$ cat src/rtl/bnn_mlp_ctrl.sv
// ---------------------------------------------------------------------------
// bnn_mlp_ctrl
// Sequencing controller for a 4-neuron binary MLP layer. It collects a
// 5-byte inference frame, applies weights/bias/input to the layer from
// registers, raises a scope trigger while the layer settles, then samples
// the 4-bit layer result and offers it on an output stream.
//
// Ports
//   clk, rst_n        system clock (rising edge), async active-low reset
//   abort             synchronous clear of any partial frame / pending result
//   in_valid/in_ready/in_data     input byte stream
//   out_valid/out_ready/out_data  result stream (bit n = neuron n)
//   bnn_weights, bnn_bias, bnn_input  buses driven into the layer
//   bnn_result        combinational layer output
//   trig              high only while the applied frame is evaluating
//   infer_count       completed inferences, saturating
//   dbg_state         current FSM state (IDLE=0, LOAD=1, SETTLE=2, DONE=3)
//
// Handshake: a transfer happens on a rising edge where valid && ready are
// both high. A producer holds valid and data stable until that edge; ready
// may change freely and never depends on valid.
// ---------------------------------------------------------------------------
module bnn_mlp_ctrl #(
    parameter int unsigned SETTLE_CYCLES = 2  // legal range 1..255
) (
    input  logic        clk,
    input  logic        rst_n,
    input  logic        abort,
    input  logic        in_valid,
    output logic        in_ready,
    input  logic [7:0]  in_data,
    output logic        out_valid,
    input  logic        out_ready,
    output logic [3:0]  out_data,
    output logic [15:0] bnn_weights,
    output logic [15:0] bnn_bias,
    output logic [3:0]  bnn_input,
    input  logic [3:0]  bnn_result,
    output logic        trig,
    output logic [15:0] infer_count,
    output logic [1:0]  dbg_state
);

    localparam logic [1:0] IDLE   = 2'd0;
    localparam logic [1:0] LOAD   = 2'd1;
    localparam logic [1:0] SETTLE = 2'd2;
    localparam logic [1:0] DONE   = 2'd3;

    localparam logic [7:0] SETTLE_LOAD = 8'(SETTLE_CYCLES - 1);

    logic [1:0]  state_q, state_d;
    logic [2:0]  byte_cnt_q, byte_cnt_d;
    logic [7:0]  settle_cnt_q, settle_cnt_d;
    logic [15:0] w_sh_q, w_sh_d;
    logic [15:0] b_sh_q, b_sh_d;
    logic [15:0] weights_q, weights_d;
    logic [15:0] bias_q, bias_d;
    logic [3:0]  input_q, input_d;
    logic [3:0]  out_data_q, out_data_d;
    logic        out_valid_q, out_valid_d;
    logic        trig_q, trig_d;
    logic [15:0] infer_count_q, infer_count_d;
    logic        accept;

    assign in_ready = (state_q == IDLE) || (state_q == LOAD);
    assign accept   = in_valid && in_ready;

    always_comb begin
        state_d       = state_q;
        byte_cnt_d    = byte_cnt_q;
        settle_cnt_d  = settle_cnt_q;
        w_sh_d        = w_sh_q;
        b_sh_d        = b_sh_q;
        weights_d     = weights_q;
        bias_d        = bias_q;
        input_d       = input_q;
        out_data_d    = out_data_q;
        out_valid_d   = out_valid_q;
        trig_d        = trig_q;
        infer_count_d = infer_count_q;

        if (abort) begin
            // Abort wins over everything, including a byte offered this cycle.
            state_d     = IDLE;
            byte_cnt_d  = 3'd0;
            out_valid_d = 1'b0;
            trig_d      = 1'b0;
        end else begin
            case (state_q)
                IDLE: begin
                    if (accept) begin
                        w_sh_d[15:8] = in_data;
                        byte_cnt_d   = 3'd1;
                        state_d      = LOAD;
                    end
                end
                LOAD: begin
                    if (accept) begin
                        byte_cnt_d = byte_cnt_q + 3'd1;
                        case (byte_cnt_q)
                            3'd1:    w_sh_d[7:0]  = in_data;
                            3'd2:    b_sh_d[15:8] = in_data;
                            3'd3:    b_sh_d[7:0]  = in_data;
                            default: begin
                                // Last byte: all layer buses switch together on
                                // this edge so the layer never sees a mixed frame.
                                weights_d    = w_sh_q;
                                bias_d       = b_sh_q;
                                input_d      = in_data[3:0];
                                byte_cnt_d   = 3'd0;
                                settle_cnt_d = SETTLE_LOAD;
                                trig_d       = 1'b1;
                                state_d      = SETTLE;
                            end
                        endcase
                    end
                end
                SETTLE: begin
                    if (settle_cnt_q == 8'd0) begin
                        out_data_d  = bnn_result;
                        trig_d      = 1'b0;
                        out_valid_d = 1'b1;
                        if (infer_count_q != 16'hFFFF) begin
                            infer_count_d = infer_count_q + 16'd1;
                        end
                        state_d = DONE;
                    end else begin
                        settle_cnt_d = settle_cnt_q - 8'd1;
                    end
                end
                default: begin  // DONE
                    if (out_valid_q && out_ready) begin
                        out_valid_d = 1'b0;
                        state_d     = IDLE;
                    end
                end
            endcase
        end
    end

    always_ff @(posedge clk or negedge rst_n) begin
        if (!rst_n) begin
            state_q       <= IDLE;
            byte_cnt_q    <= 3'd0;
            settle_cnt_q  <= 8'd0;
            w_sh_q        <= 16'd0;
            b_sh_q        <= 16'd0;
            weights_q     <= 16'd0;
            bias_q        <= 16'd0;
            input_q       <= 4'd0;
            out_data_q    <= 4'd0;
            out_valid_q   <= 1'b0;
            trig_q        <= 1'b0;
            infer_count_q <= 16'd0;
        end else begin
            state_q       <= state_d;
            byte_cnt_q    <= byte_cnt_d;
            settle_cnt_q  <= settle_cnt_d;
            w_sh_q        <= w_sh_d;
            b_sh_q        <= b_sh_d;
            weights_q     <= weights_d;
            bias_q        <= bias_d;
            input_q       <= input_d;
            out_data_q    <= out_data_d;
            out_valid_q   <= out_valid_d;
            trig_q        <= trig_d;
            infer_count_q <= infer_count_d;
        end
    end

    assign out_valid   = out_valid_q;
    assign out_data    = out_data_q;
    assign bnn_weights = weights_q;
    assign bnn_bias    = bias_q;
    assign bnn_input   = input_q;
    assign trig        = trig_q;
    assign infer_count = infer_count_q;
    assign dbg_state   = state_q;

endmodule

$ cat config.mk
export PLATFORM = ihp-sg13g2
export DESIGN_NAME = bnn_mlp_ctrl
export DESIGN_NICKNAME = d
export VERILOG_FILES = /design/src/rtl/bnn_mlp_ctrl.sv
export SDC_FILE = /design/constraint.sdc
export NUM_CORES = 1
export LEC_CHECK = 0
export BUFFER_PORTS_ARGS = -buffer_cell sg13g2_buf_2
export CORE_AREA = 20 20 110 201
export DETAILED_ROUTE_END_ITERATION = 7
export DIE_AREA = 0 0 130 221
export PLACE_DENSITY = 0.73
export SYNTH_ARGS = -nofsm -noshare
export SYNTH_HDL_FRONTEND = slang
export SYNTH_SLANG_ARGS = --single-unit
$ cat constraint.sdc
create_clock -name clk -period 1.75 [get_ports clk]
set_clock_uncertainty 0.15 [all_clocks]
set_input_delay 0.35 -clock clk [delete_from_list [all_inputs] [get_ports clk]]
set_output_delay 0.35 -clock clk [all_outputs]
set_load 0.03 [all_outputs]
== Word-level counts from Yosys, hierarchy flattened ==
Cells that the tools add are included.
Word-level totals
  register bits: 103
  word-level logic and storage cells: 82
Cells by class
  add/sub/neg operators: 3
  equal/unequal tests: 14
  muxes and demuxes: 25
  bitwise gates (word level): 2
  reduce and logical (&&, ||, !) cells: 24
Operators by type and width (count)
  8-bit two-way mux: 3
  4-bit AND reduction: 6
  16-bit by 1-bit adder with 16-bit output, second input constant: 1
  16-bit inequality test, second input constant: 1
  8-bit one-hot mux with 2 select lines: 1
  2-bit two-way mux: 6
  3-bit two-way mux: 4
  3-bit inequality test, second input constant: 4
  3-bit AND reduction: 4
  5-bit AND reduction: 2
  3-bit nonzero test: 3
  8-bit logical NOT: 1
  8-bit by 1-bit subtractor with 8-bit output, second input constant: 1
  1-bit two-way mux: 7
  3-bit by 2-bit equality test with 1-bit output, second input constant: 2
  2-bit inequality test, second input constant: 3
  2-bit one-hot mux with 3 select lines: 1
  3-bit one-hot mux with 2 select lines: 1
  5-bit nonzero test: 1
  1-bit one-hot mux with 2 select lines: 2
  3-bit by 1-bit adder with 3-bit output, second input constant: 1
  3-bit by 1-bit equality test with 1-bit output, second input constant: 1
  3-bit OR reduction: 1
  2-bit by 1-bit equality test with 1-bit output, second input constant: 1
  other kinds (8): 10

== Logic depth before layout (Yosys ltp) ==
Gate-level depths: netlist of run 1.
  word-level depth: 6
  depth in mapped cells: 7
  depth with buffers taken out: 5

== Worst setup path before layout of run 1 ==
OpenSTA, ideal clock, no wires.
  path type: register -> register
  from: reg state_q[1], in the netlist dbg_state[1]
  to: reg infer_count_q[10], in the netlist infer_count[10]
  arrival time: 1.157 ns
  data required time: 1.474 ns
  setup slack: 0.317 ns
  stages on the path, launching flop included: 6
  clock period less this slack: 1.433 ns
  cells stage by stage: dfrbpq_1 nor2b_2 nand3_1 nor3_2 nand4_1 xnor2_1
On the way
  word-level cells in the longest chain between the ends: 2
RTL lines
  start: declaration: line 51  | logic [1:0] state_q, state_d;
  start signal: assignment: line 156  | state_q <= state_d;
  2-bit equality test: line 89  | case (state_q)
  4-bit AND reduction (no source line)
  end signal: assignment: line 167  | infer_count_q <= infer_count_d;
  end: declaration: line 62  | logic [15:0] infer_count_q, infer_count_d;
Every way passes these cells.
A chain may end at the register's enable or synchronous reset.

== Worst setup path after layout of run 1 ==
Same ends and word-level chain as after synthesis.

==> results.md, run 1 <==
* Worst path slowest cell: dfrbpq_1
* Post-CTS setup buffer count at 0
* Final Routed Wirelength at 13,100 um
* CP arrival at roughly 1600 ps
* Worst skew pair latency at about 290 ps
* CTS resizes at 0
* Sinks on Clock Net at 103
* Mapped Nets at 340
* Hold path depth at 2
* MaxCap Viol Count at 0
* Initial drt markers at 180
* Worst slew margin at approximately 90%
* Reg-to-Reg Start: dbg_state[1]
* Final-report setup violation count at 0
* Final Util at 59.4%
* Worst VDD drop at ~3.6 mV
* Layout Nets at 458
* Kind of end point of the critical path: register
* Num rows at 47
* Design Power at 7030 uW
* GR Util All Layers at 6.61%
* Leak at around 0.48 uW
* Post-synth top area cell: dfrbpq_1
* TAP cells at 0
* Via count at 2,760
* WS Path Type: reg2reg
* Endpoints failing hold at 0
* CP max stage delay at 260 ps
* WL Metal3 at roughly 5500 um
* Initial antenna violation count at 0
* Port bufs at 77
* Clock root cell: buf_8
* Post-Syn Instances at 323
* Hold slack at a little over 100 ps
* Worst Hold End: out_data[3]
* Metal4 routed WL at around 87 um
* Synth Area per Inst at ~24 sq um
* Fmax at around 630 MHz
* Boundary pin count at 78
* Htree depth at 4
* Routed vias/inst at about 6
* Yosys warns at 1
* RSZ-0062 raised after global routing: false
* Crit path launch: dbg_state[1]
* Core ar. at 0.0159 sq mm
* Fill cells at 778
* PD cells at approximately 740 mW/mm^2
* Synth Cell Area at ~0.0078 sq mm
* Die width at around 130 um
* #FFs+latches synth at about 100
* Synth top area share at 64.5%
* Die H at 221 um
* Setup TNS at 0 ps
* First-pass GRT wire length at between 20,000 and 25,000 um
* Hold Startpoint: bnn_result[3]
* Max-fanout violation count at 1
* Worst reg2reg setup slack at approximately 170 ps
* Routability congestion estimate from global placement at ~0.53
* Hold crit path type: in2reg
* Initial Utilization at 49.1%
* R2R Path End: infer_count[10]
* Clock Pin Slew Worst Setup and Hold Paths at ~30 ps
* Critical path cell sequence: nor2b_2, nand3_1, nor3_2, buf_1, nand4_1, xnor2_1
* Run status: complete, but fails checks
* Die area at 0.0287 sq mm
* Pin count of the biggest net entering global routing at 17
* Worst EP required at 1770 ps
* Startpoint Class: register
* Layout cell share with drive strength beyond 1 at roughly a quarter
* Layout area overhead at 20.9%
* Wire length on Metal2 at 7570 um
* Seq/Total Area, Yosys at between 60 and 70%
* Antenna cell count at 0
* Worst slew pin tran at 305 ps
* Failing checks: max-fanout violations
* Max Slew Vio Count at 0
* Num CTS Buffers at 17
* Drt drc at 0
* Avg WL per Cell at 29.3 um
* Main synth FF type: dfrbpq_1
* Post-DP HPWL at 10,300 um
* Clock tree buffer depth at 2
* CTS Hold Buffers Added at 0
* Worst R2R Path Depth at 6
* CP Max Fanout at 8
* Global route total overflow at 0
* Ranking of synthesized cells by area: dfrbpq_1 (64%), mux2_1 (17%), o21ai_1 (1.7%)
* Vias in the first global route at 2,943
* Antenna viol nets, final at 0
* Drt pass-1 iters at 4
* Netlist cell types at 34
* Final clock period utilization by the worst path at a little over 90%
* Min Tclk post-route at between 1500 and 2000 ps
* CTS tree: done
## per-stage QoR
step                cells  setup slack, ps  area, sq um
floorplan             323              317         7830
global placement      422              177         8670
detailed placement    422              105         8670
finish                448              166         9470
global route          448             41.6         9470
CTS                   448              163         9470
## metal layers
layer / GRT usage, % / part of all wire, % / up-vias
Metal1: - / - / 1465
Metal2: 18.4 / 58 / 1277
Metal3: 9.33 / 42 / 18
Metal4: 0 / 0.66 / 0
Metal5: 0 / 0 / -
## cell usage after synthesis (all sizes together), types with 6 or more instances
| cell | number |
|---|---|
| a21oi | 12 |
| buf | 10 |
| nor3 | 6 |
| nand3 | 11 |
| o21ai | 15 |
| dfrbpq | 103 |
| inv | 8 |
| mux2 | 76 |
| nand2 | 15 |
| and2 | 11 |
| nor2 | 14 |
| nand2b | 10 |
## worst max-delay path, delay by kind of cell, from the launching register on
family                 cells  cell delay, ps
AND/OR/NAND/NOR            4             740
buffers and inverters      1             190
XOR/XNOR                   1             120
flip-flops                 1             260
## sequential cells by signal, summed over array words and instances, names as in the netlist
| register | count |
|---|---|
| settle_cnt_q | 8 |
| out_valid | 1 |
| bnn_weights | 16 |
| trig | 1 |
| out_data | 4 |
| infer_count | 16 |
| w_sh_q | 16 |
| b_sh_q | 16 |
| dbg_state | 2 |
| bnn_bias | 16 |
| byte_cnt_q | 3 |
| bnn_input | 4 |
## logic make-up after synthesis
group           Yosys count  share of synthesized area, %
compound gates           32                          3.89
xor+xnor                  6                          1.11
buf+inv                  18                          2.09
flops                   103                          64.5
mux                      76                          17.6
simple gates             88                          10.8
## where the power goes
| part | switching (uW) | total (uW) | internal [uW] |
|---|---|---|---|
| registers | 181 | 3990 | 3810 |
| logic | 568 | 988 | 420 |
| clock network | 670 | 2050 | 1380 |
| total | 1420 | 7030 | 5610 |
## area by class of cell
type	instances	area [sq um]	share of cell area, %
clock buffer	17	749	7.92
inverter	8	45.4	0.479
multi-input combinational	202	2620	27.7
clock inverter	9	49.0	0.518
sequential	103	5050	53.3
timing repair buffer	109	958	10.1
## how the worst max path moves through the flow
stage	to	slack [ps]	cells past startpoint
6_report	infer_count[10]	170	6
5_1_grt	infer_count[10]	40	6
4_1_cts	infer_count[10]	160	6
3_5_place_dp	infer_count[10]	110	7
3_3_place_gp	infer_count[10]	180	7
2_1_floorplan	infer_count[10]	320	5
## layout by cell type, fill, tap and decap left out, types with 2 or more instances in the layout
cell type	synthesis	layout
dfrbpq_1	103	103
buf_2	4	83
mux2_1	75	75
buf_1	5	25
inv_1	7	16
buf_16	1	16
o21ai_1	15	15
nand2_1	14	14
nor2_1	13	13
a21oi_1	12	12
nand3_1	11	11
and2_1	11	11
nand2b_1	10	10
nand4_1	5	5
xnor2_1	5	5
nor3_2	3	3
nor3_1	3	3
or2_1	3	3
a21o_1	3	3
and4_1	2	2
nor4_2	2	2
and3_1	2	2
a22oi_1	2	2
nor2b_1	2	2
buf_8	0	2
(Power assumes the default switching activity.)
==> run 2: changes to the inputs <==
==> constraint.sdc (replaced) <==
create_clock -name clk -period 1.75 [get_ports clk]
set_clock_uncertainty 0.15 [all_clocks]
set_input_delay 0.175 -clock clk [delete_from_list [all_inputs] [get_ports clk]]
set_output_delay 0.175 -clock clk [all_outputs]
set_load 0.03 [all_outputs]
==> results.md, run 2 (same netlist as run 1, synthesis figures left out) <==
* Worst reg2reg setup slack at 160 ps
* Initial Utilization at ~49%
* RSZ-0062 raised after global routing: false
* Failing checks: max-fanout violations
* Post-DP HPWL at 10,300 um
* TAP cells at 0
* Reg-to-Reg Start: dbg_state[1]
* CTS tree: done
* Post-route cell area at 0.00970 sq mm
* Clock root cell: buf_8
* Worst R2R Path Depth at 6
* Sinks on Clock Net at 103
* Commonest non-fill, non-tap cell in the layout: dfrbpq_1
* Boundary pin count at 78
* PD cells at about 730 mW/mm^2
* Antenna viol nets, final at 0
* GR Util All Layers at under 10%
* Port bufs at 77
* Worst Hold End: settle_cnt_q[7]
* Busiest grt layer: Metal2
* CP arrival at about 1600 ps
* Routed vias/inst at approximately 6.2
* CTS resizes at 0
* Fmax at approximately 630 MHz
* Leak at roughly 0.47 uW
* Global route total overflow at 0
* Fill cells at 761
* Metal4 GRT Util at 0%
* Worst EP required at between 1500 and 2000 ps
* Layout Nets at 470
* Layout cell share with drive strength beyond 1 at roughly 24%
* Metal2 Resource Use GR at a little under a fifth
* Clock tree buffer depth at 2
* Kind of end point of the critical path: register
* R2R Path End: infer_count[10]
* Max Slew Vio Count at 0
* Worst slew pin tran at ~320 ps
* Num CTS Buffers at 17
* Hold Startpoint: settle_cnt_q[7]
* Drt pass-1 iters at 4
* Initial antenna violation count at 0
* Num rows at 47
* Post-DP Area at between 0.008 and 0.009 sq mm
* MaxCap Viol Count at 0
* Die width at 130 um
* Post-CTS setup buffer count at 0
* Htree depth at 4
* Run status: complete, but fails checks
* Via count at ~2,800
* Endpoints failing hold at 0
* Crit path launch: dbg_state[1]
* Drt drc at 0
* Pin count of the biggest net entering global routing at 17
* Initial drt markers at 119
* Vias in the first global route at around 3,100
* Worst VDD drop at around 3 mV
* Final-report setup violation count at 0
* CP Max Fanout at 8
* Avg WL per Cell at ~29 um
* Design Power at 7060 uW
* Layout area overhead at 23.9%
* Commonest non-fill, non-tap cells in the layout: dfrbpq_1 (103), buf_2 (82), mux2_1 (75)
* WS Path Type: reg2reg
* Startpoint Class: register
* Worst slew margin at 87.1%
* Hold path depth at 1
* Final Routed Wirelength at approximately 13,000 um
* Final clock period utilization by the worst path at between 90% and 100%
* Metal3 Usage GRT at 9.59%
* Routability congestion estimate from global placement at ~0.54
* Worst skew pair latency at approximately 300 ps
* Max-fanout violation count at 1
* Core ar. at 0.0159 sq mm
* Setup TNS at 0 ps
* Min Tclk post-route at approximately 1600 ps
* Hold crit path type: reg2reg
* Die area at 0.0287 sq mm
* Clock Pin Slew Worst Setup and Hold Paths at approximately 30 ps
* Die H at 221 um
* First-pass GRT wire length at between 20,000 and 25,000 um
* Antenna cell count at 0
## run 2: worst max-delay path, cell delays in order, from the launching register on
cell and delay (ps):
dfrbpq_1 250, nor2b_2 180, nand3_1 220, nor3_2 140, buf_1 200, nand4_1 200
xnor2_1 130
## run 2: what timing repair did
item | 4_1_cts | 5_1_grt
setup endpoints to repair | 0 | 0
hold endpoints to repair | 45 | 1
hold buffers | 15 | 1
## run 2: layer usage
layer   part of all wire, %  routed length (um)
Metal4                  1.3                 168
Metal3                   42                5640
Metal5                    0                   0
Metal2                   57                7600
## run 2: worst max-delay path by stage
stage	end	slack, ps	depth (start not counted)
after global placement	infer_count[10]	270	6
final	infer_count[10]	160	6
after detailed placement	infer_count[10]	180	6
after floorplan	infer_count[10]	320	5
after global routing	infer_count[10]	8	6
after CTS	infer_count[10]	170	6
## run 2: layout make-up
cell class	instances	area, sq um	share of cell area [%]
Multi-Input combinational cell	202	2620	27.0
Timing Repair Buffer	121	1190	12.3
Sequential cell	103	5050	52.0
Clock inverter	9	49.0	0.505
Inverter	8	45.4	0.468
Clock buffer	17	749	7.73
## run 2: per-stage QoR
| stage | util (%) | hold WS [ps] | worst slack [ps] | instances |
|---|---|---|---|---|
| 2_1_floorplan | - | 85.7 | 317 | 323 |
| 3_3_place_gp | 54.2 | 126 | 270 | 418 |
| 3_5_place_dp | 54.2 | 127 | 179 | 418 |
| 4_1_cts | 60.7 | 25.7 | 173 | 459 |
| 5_1_grt | 60.8 | 145 | 7.90 | 460 |
| 6_report | 60.8 | 130 | 165 | 460 |
## run 2: power breakdown
part           total (uW)  internal, uW  switching, uW
Combinational        1010           437            571
Sequential           4000          3810            184
Clock                2060          1380            673
Total                7060          5630           1430
